File: src/rtl/uart_apb_sequencer.sv
// uart_apb_sequencer: autonomous APB master for uart_core.
// Configures baud/control, then polls STATUS and moves RX/TX bytes.
module uart_apb_sequencer #(
  parameter logic [31:0] BASE_ADDR = 32'h0000_0000,
  parameter logic [7:0]  BRG_OFS   = 8'h08,
  parameter logic [31:0] BRG_VAL   = 32'h0000_0019,
  parameter logic [7:0]  CTRL_OFS  = 8'h00,
  parameter logic [31:0] CTRL_VAL  = 32'h0000_0001,
  parameter logic [7:0]  STAT_OFS  = 8'h04,
  parameter logic [7:0]  DATA_OFS  = 8'h0C,
  parameter int          RXNE_BIT  = 0,
  parameter int          TXF_BIT   = 1,
  parameter int          POLL_GAP  = 4
) (
  input  logic        pclk,
  input  logic        prst_n,
  input  logic        start,
  output logic        cfg_done,
  output logic        busy,
  input  logic        tx_valid,
  input  logic [7:0]  tx_data,
  output logic        tx_ready,
  output logic        rx_valid,
  output logic [7:0]  rx_data,
  output logic [31:0] paddr,
  output logic        psel,
  output logic        penable,
  output logic        pwrite,
  output logic [31:0] pwdata,
  input  logic [31:0] prdata
);

  typedef enum logic [2:0] {
    S_IDLE, S_BRG, S_CTRL, S_POLL,
    S_RX, S_TX, S_WAIT
  } state_t;

  localparam logic [7:0] LP_GAP_M1 = 8'(POLL_GAP - 1);

  state_t      r_state;
  state_t      w_state_nxt;
  state_t      w_poll_nxt;
  logic        r_acc;
  logic        w_acc_nxt;
  logic        w_xfer;
  logic        w_setup_nxt;
  logic        w_gap_end;
  logic [7:0]  w_ofs;
  logic        w_wr;
  logic [31:0] w_wdata;

  logic [31:0] r_paddr;
  logic        r_pwrite;
  logic [31:0] r_pwdata;
  logic        r_rx_valid;
  logic [7:0]  r_rx_data;
  logic        r_cfg_done;
  logic        r_busy;
  logic [7:0]  r_cnt;

  logic        w_unused_prdata;
  assign w_unused_prdata = ^prdata[31:8];

  assign w_gap_end = (r_cnt == LP_GAP_M1);

  assign w_poll_nxt =
    prdata[RXNE_BIT]                  ? S_RX :
    (tx_valid && !prdata[TXF_BIT])    ? S_TX :
                                        S_WAIT;

  // state register: FSM state plus APB phase (0=SETUP, 1=ACCESS)
  always_ff @(posedge pclk or negedge prst_n) begin
    if (!prst_n) begin
      r_state <= S_IDLE;
      r_acc   <= 1'b0;
    end else begin
      r_state <= w_state_nxt;
      r_acc   <= w_acc_nxt;
    end
  end

  // next state: every APB state runs SETUP then ACCESS
  always_comb begin
    w_state_nxt = r_state;
    w_acc_nxt   = 1'b0;
    unique case (r_state)
      S_IDLE: if (start) w_state_nxt = S_BRG;
      S_WAIT: if (w_gap_end) w_state_nxt = S_POLL;
      default: begin
        w_acc_nxt = ~r_acc;
        if (r_acc) begin
          if (r_state == S_BRG)
            w_state_nxt = S_CTRL;
          else if (r_state == S_POLL)
            w_state_nxt = w_poll_nxt;
          else
            w_state_nxt = S_POLL;
        end
      end
    endcase
  end

  // outputs decoded from the current state and phase
  always_comb begin
    w_xfer   = (r_state != S_IDLE) && (r_state != S_WAIT);
    psel     = w_xfer;
    penable  = w_xfer & r_acc;
    tx_ready = (r_state == S_TX) & ~r_acc;
  end

  // address/data for the transfer about to enter SETUP
  always_comb begin
    w_setup_nxt = (w_state_nxt != S_IDLE) &&
                  (w_state_nxt != S_WAIT) && !w_acc_nxt;
    w_ofs   = STAT_OFS;
    w_wr    = 1'b0;
    w_wdata = CTRL_VAL;
    unique case (w_state_nxt)
      S_BRG: begin
        w_ofs = BRG_OFS; w_wr = 1'b1; w_wdata = BRG_VAL;
      end
      S_CTRL: begin
        w_ofs = CTRL_OFS; w_wr = 1'b1; w_wdata = CTRL_VAL;
      end
      S_RX: w_ofs = DATA_OFS;
      S_TX: begin
        w_ofs = DATA_OFS; w_wr = 1'b1;
        w_wdata = {24'h0, tx_data};
      end
      default: w_ofs = STAT_OFS;
    endcase
  end

  // datapath: APB bus regs, RX capture, status flags, poll gap
  always_ff @(posedge pclk or negedge prst_n) begin
    if (!prst_n) begin
      r_paddr    <= '0;
      r_pwrite   <= 1'b0;
      r_pwdata   <= '0;
      r_rx_valid <= 1'b0;
      r_rx_data  <= '0;
      r_cfg_done <= 1'b0;
      r_busy     <= 1'b0;
      r_cnt      <= '0;
    end else begin
      if (w_setup_nxt) begin
        r_paddr  <= BASE_ADDR + {24'h0, w_ofs};
        r_pwrite <= w_wr;
        if (w_wr) r_pwdata <= w_wdata;
      end
      r_rx_valid <= (r_state == S_RX) && r_acc;
      if ((r_state == S_RX) && r_acc)
        r_rx_data <= prdata[7:0];
      if ((r_state == S_CTRL) && r_acc)
        r_cfg_done <= 1'b1;
      if ((r_state == S_IDLE) && start)
        r_busy <= 1'b1;
      if (r_state == S_WAIT)
        r_cnt <= w_gap_end ? 8'd0 : r_cnt + 8'd1;
    end
  end

  assign paddr    = r_paddr;
  assign pwrite   = r_pwrite;
  assign pwdata   = r_pwdata;
  assign rx_valid = r_rx_valid;
  assign rx_data  = r_rx_data;
  assign cfg_done = r_cfg_done;
  assign busy     = r_busy;

endmodule

File: config.mk
export PLATFORM = asap7
export DESIGN_NAME = uart_apb_sequencer
export DESIGN_NICKNAME = d
export VERILOG_FILES = /design/src/rtl/uart_apb_sequencer.sv
export SDC_FILE = /design/constraint.sdc
export NUM_CORES = 1
export LEC_CHECK = 0
export ABC_AREA = 1
export BUFFER_PORTS_ARGS = -buffer_cell BUFx2_ASAP7_75t_R
export CELL_PAD_IN_SITES_DETAIL_PLACEMENT = 1
export CELL_PAD_IN_SITES_GLOBAL_PLACEMENT = 1
export CORE_MARGIN = 1.5
export CORE_UTILIZATION = 36
export CORNER = BC
export DETAILED_ROUTE_END_ITERATION = 12
export GPL_TIMING_DRIVEN = 0
export PLACE_DENSITY_LB_ADDON = 0.3
export SYNTH_ARGS = -nofsm -noshare
export SYNTH_HDL_FRONTEND = slang
export SYNTH_SLANG_ARGS = --single-unit
File: constraint.sdc
# times in ps, capacitances in fF
create_clock -name pclk -period 300 [get_ports pclk]
set_clock_uncertainty 15 [all_clocks]
set_input_delay 30 -clock pclk [delete_from_list [all_inputs] [get_ports pclk]]
set_output_delay 30 -clock pclk [all_outputs]
set_load 0.5 [all_outputs]
### After elaboration in Yosys (flattened, before gate mapping)

Cells that the tools add are included.

| word-level totals | value |
|---|---|
| register bits after elaboration | 64 |
| output and inout bits | 79 |

| operators by class | value |
|---|---|
| reductions and logical operators | 16 |
| add/sub/neg operators | 1 |
| mux-type cells | 13 |
| bitwise logic cells | 3 |
| equal/unequal tests | 13 |

Operators with widths:

| operator | count |
|---|---|
| $pmux 8 s2 | 1 |
| $eq 3x3->1 const B | 5 |
| $mux 3 | 5 |
| $pmux 4 s3 | 1 |
| $eq 3x2->1 const B | 3 |
| $add 8x1->8 const B | 1 |
| $eq 8x2->1 const B | 1 |
| $mux 8 | 1 |
| $logic_and 1x1->1 | 7 |
| $eq 3x1->1 const B | 2 |
| $ne 3x3->1 const B | 2 |
| $pmux 3 s2 | 1 |
| $reduce_bool 3->1 | 2 |
| $mux 2 | 2 |
| $reduce_or 2->1 | 2 |
| $logic_not 3->1 | 1 |
| $reduce_or 3->1 | 1 |
| $and 1x1->1 | 2 |
| $logic_not 1->1 | 2 |
| $mux 1 | 2 |
| $reduce_and 2->1 | 1 |
| $not 1->1 | 1 |

### Logic depth before layout (Yosys ltp)

| depth | value |
|---|---|
| word-level depth | 12 |
| depth in mapped cells | 12 |
| depth with buffers taken out | 11 |

### Least setup slack after synthesis

OpenSTA, ideal clock, no wires.

| timing path | value |
|---|---|
| path type | register to register |
| start point | register r_state[2] |
| end point | register r_pwdata[3], in the netlist pwdata[3] |
| stages on the path, launching flop included | 12 |
| data arrival time | 218.0 ps |
| required time | 270.0 ps |
| clock period less this slack | 248.0 ps |
| setup time | 15.0 ps |
| setup slack | 52.0 ps |
| cell sequence | DFFASRHQNx1 -> INVx4 -> NOR2x2 -> NAND2x2 -> AOI21x1 -> OAI21x1 -> INVx2 -> NOR2x2 -> AOI21x1 -> INVx3 -> AOI21x1 -> NOR2x2 |

| on the way | value |
|---|---|
| cells in the longest elaborated chain, start to end | 9 |

RTL lines:

| item | RTL line | RTL |
|---|---|---|
| from (decl) | 40 | `state_t r_state;` |
| from (signal assigned) | 77 | `r_state <= w_state_nxt;` |
| $eq 3x2->1 | 94 | `else if (r_state == S_POLL)` |
| $mux 3 | 94 |  |
| $mux 3 | 92 | `if (r_state == S_BRG)` |
| $mux 3 | 91 | `if (r_acc) begin` |
| $pmux 3 s2 (*) | 86 | `unique case (r_state)` |
| net w_state_nxt[1] | 41 | `state_t w_state_nxt;` |
| $eq 3x3->1, or another cell as far along | 118 | `unique case (w_state_nxt)` |
| $reduce_or 3->1 (no source line) or $logic_and 1x1->1 (tied branches) | -- |  |
| $mux 1 or $logic_and 1x1->1 (tied branches) | 118, 114 |  |
| $reduce_and 2->1 (no source line) | -- |  |
| to (signal assigned) | 149 | `if (w_wr) r_pwdata <= w_wdata;` |
| to (decl) | 54 | `logic [31:0] r_pwdata;` |

Mark *: on every way through the listed nets, which the timed path passes. The rest lies on a longest branch.
A chain may end at the register's enable or synchronous reset.

### Worst setup path after layout

Ends and elaborated chain as after synthesis.

==> results.cfg <==
[layout]
regArea_um2 = 12.9
fin_nets = 466
final_common_cell = BUFx2
n_antenna_cell = 0
multiInputGateArea_um2 = 13.2
fillCellCount = 714
syn2layout_area_growth_pct = 34.9
layout_common_cells = 135 x BUFx2, 54 x TIELOx1, 39 x INVx1, 34 x DFFASRHQNx1, 34 x TIEHIx1
drive_gt1_share_pct = 40.0

[worst_setup_path]
worstPathMaxFanout = 8
start_kind = register
crit_required_ps = 311
cp.arrival_ps = 279
end_kind = register
critPathKind = register to register
slowest_stage = DFFASRHQNx1
path_cells = INVx4, NOR2x2, NAND2x2, AOI21x1, OAI21x1, INVx2, NOR2x2, AOI21x1, INVx3, AOI21x1, NOR2x2
cpPeakStageDelay_ps = 65

[detailed_routing]
vias = 2385
route.top_layer_used = M5
drt_iter0_markers = 39
firstDrtPassIters = 3
wire_per_inst_um = 1.42
remaining_drc_errors = 0
ant_nets = 0
route.m3.wl_um = 340
routed_wl_um = 698
m2_length_um = 246
viasPerCell = 4.85
m4WireLength_um = 66

[synthesis]
yosys_register_bits = 34
ys_seq_area_share_pct = 38.9
post_synth.cell_area_avg_um2 = 0.129
syn_area_um2 = 33.2
synth_cell_type_count = 29
ys_warn_count = 1
syn-instance-count = 257

[placed_design]
port-buffer-count = 44
pre_cts_ws_ps = 34.6
dp_hpwl_um = 554
place_congestion = 0.526

[die]
die_x_um = 12.6
die-height_um = 12.6
dieArea_um2 = 159
core_area_um2 = 90.3
start_util_pct = 36.7
io_pins = 123
rows = 35

[timing]
rsz0062_at_grt = false
fin_crit_sh_pct = 89.5
setup_ws_ps = 31.6
slew_viol_final = 0
fmax_mhz = 3730
relSlewSlack_pct = 64.0
hold_violations = 0
period_minus_slack_ps = 268
worst_pin_slew_ps = 115
finalSetupViolations = 0
tns_ps = 0

[cts]
postCtsResizedCells = 0
cts_buffers = 5
root_buffer = BUFx2
cts_max_level = 2
path_clk_slew_ps = 24
worstSkewPairLatency_ps = 38
cts_tree = built
clk_path_buf_depth = 2
clock_sinks = 34

[global_route]
grt_pass1_wl_mm = 1.13
grt_overflow = 0
first_global_vias = 2290
grt_max_degree = 35
track_usage_pct = 5.39

[pwr]
p_leak_nw = 21.9
peakVddDrop_uv = 5500
total_power_mw = 1.05
power_density_nw_per_um2 = 23400

[job]
max_cap_viol_count = 0

[run_status]
status = finished, final reports clean

[worst_hold_path]
hold_class = primary input to asynchronous set/reset pin
[flip-flops by register name (all words and copies together), names as in the netlist]
signal	flops
busy	1
cfg_done	1
paddr	2
pwdata	8
pwrite	1
r_acc	1
r_cnt	8
r_state	3
rx_data	8
rx_valid	1
[worst max-delay path: cells and delay by family (launching register included)]
| family | cells | cell delay [ps] |
|---|---|---|
| buf+inv | 3 | 55 |
| compound gates | 4 | 71 |
| simple gates | 4 | 45 |
| flops | 1 | 65 |
[cells in the mapped netlist]
cell type,n,area (µm²)
AND2x2,1,0.0875
AND3x1,5,0.437
AND4x1,2,0.204
AO21x1,11,0.962
AOI211x1,1,0.175
AOI21x1,13,1.52
BUFx12f,2,0.525
BUFx2,57,4.16
DFFASRHQNx1,34,12.9
INVx1,39,1.71
INVx2,2,0.117
INVx3,1,0.0729
INVx4,3,0.262
INVx6,1,0.117
NAND2x1,22,1.92
NAND2x2,3,0.437
NAND3x1,2,0.321
NAND3x2,2,0.583
NOR2x1,18,1.57
NOR2x2,8,1.17
NOR3x1,2,0.321
NOR3x2,1,0.292
OA21x2,1,0.102
OAI21x1,15,1.75
OR4x1,1,0.102
TIEHIx1,1,0.0437
TIELOx1,1,0.0437
XNOR2x2,1,0.160
XOR2x2,7,1.12
[area by class of cell]
cell class | instances | area share [%]
plain buffers | 59 | 10.5
flip-flops and latches | 34 | 28.8
tie cells | 88 | 8.60
repair buffers | 72 | 11.7
multi-input cells | 116 | 29.6
clock buffers | 6 | 0.978
inverters | 46 | 5.08
well taps | 70 | 4.56
clock inverters | 1 | 0.196
[logic make-up after synthesis]
group	count (synthesis)	share of synthesized area (%)
compound gates	41	13.6
other cells	2	0.264
xor+xnor	8	3.87
flops	34	38.9
buf+inv	105	21.0
simple gates	67	22.5
[power by group]
part	switching (mW)	internal (mW)	total (mW)
Sequential	0.0443	0.226	0.270
Combinational	0.417	0.273	0.691
Clock	0.0581	0.0289	0.0870
Total	0.520	0.528	1.05
[stage by stage]
step	area [µm²]	hold slack, ps	util [%]	std cells
3_5_place_dp	42.2	22.3	46.7	457
4_1_cts	44.6	0.355	49.4	490
2_1_floorplan	36.9	-1.90	-	343
3_3_place_gp	42.2	22.2	46.7	457
5_1_grt	44.7	1.05	49.5	492
6_report	44.7	0.974	49.5	492
[layer usage]
layer	GRT usage [%]	vias up
M1	-	961
M2	10.1	1234
M3	11.1	135
M4	2.82	55
M5	2.35	0
M6	0	0
M7	0	-
[path summary, 6_finish.rpt]
kind	cells past startpoint	to	from	slack (ps)
min in group pclk	3	busy	start	3
max in group asynchronous	2	r_cnt[6]	prst_n	239
max	11	pwdata[3]	r_state[2]	32
min	2	rx_data[5]	prst_n	1
min reg2reg	1	cfg_done	cfg_done	22
max reg2reg	11	pwdata[3]	r_state[2]	32
[what timing repair did]
action                    in CTS  in global routing
hold buffers                  26                  2
setup buffers                  0                  0
hold endpoints to repair      48                  2
No activity file was read; power rests on OpenSTA's default activity.
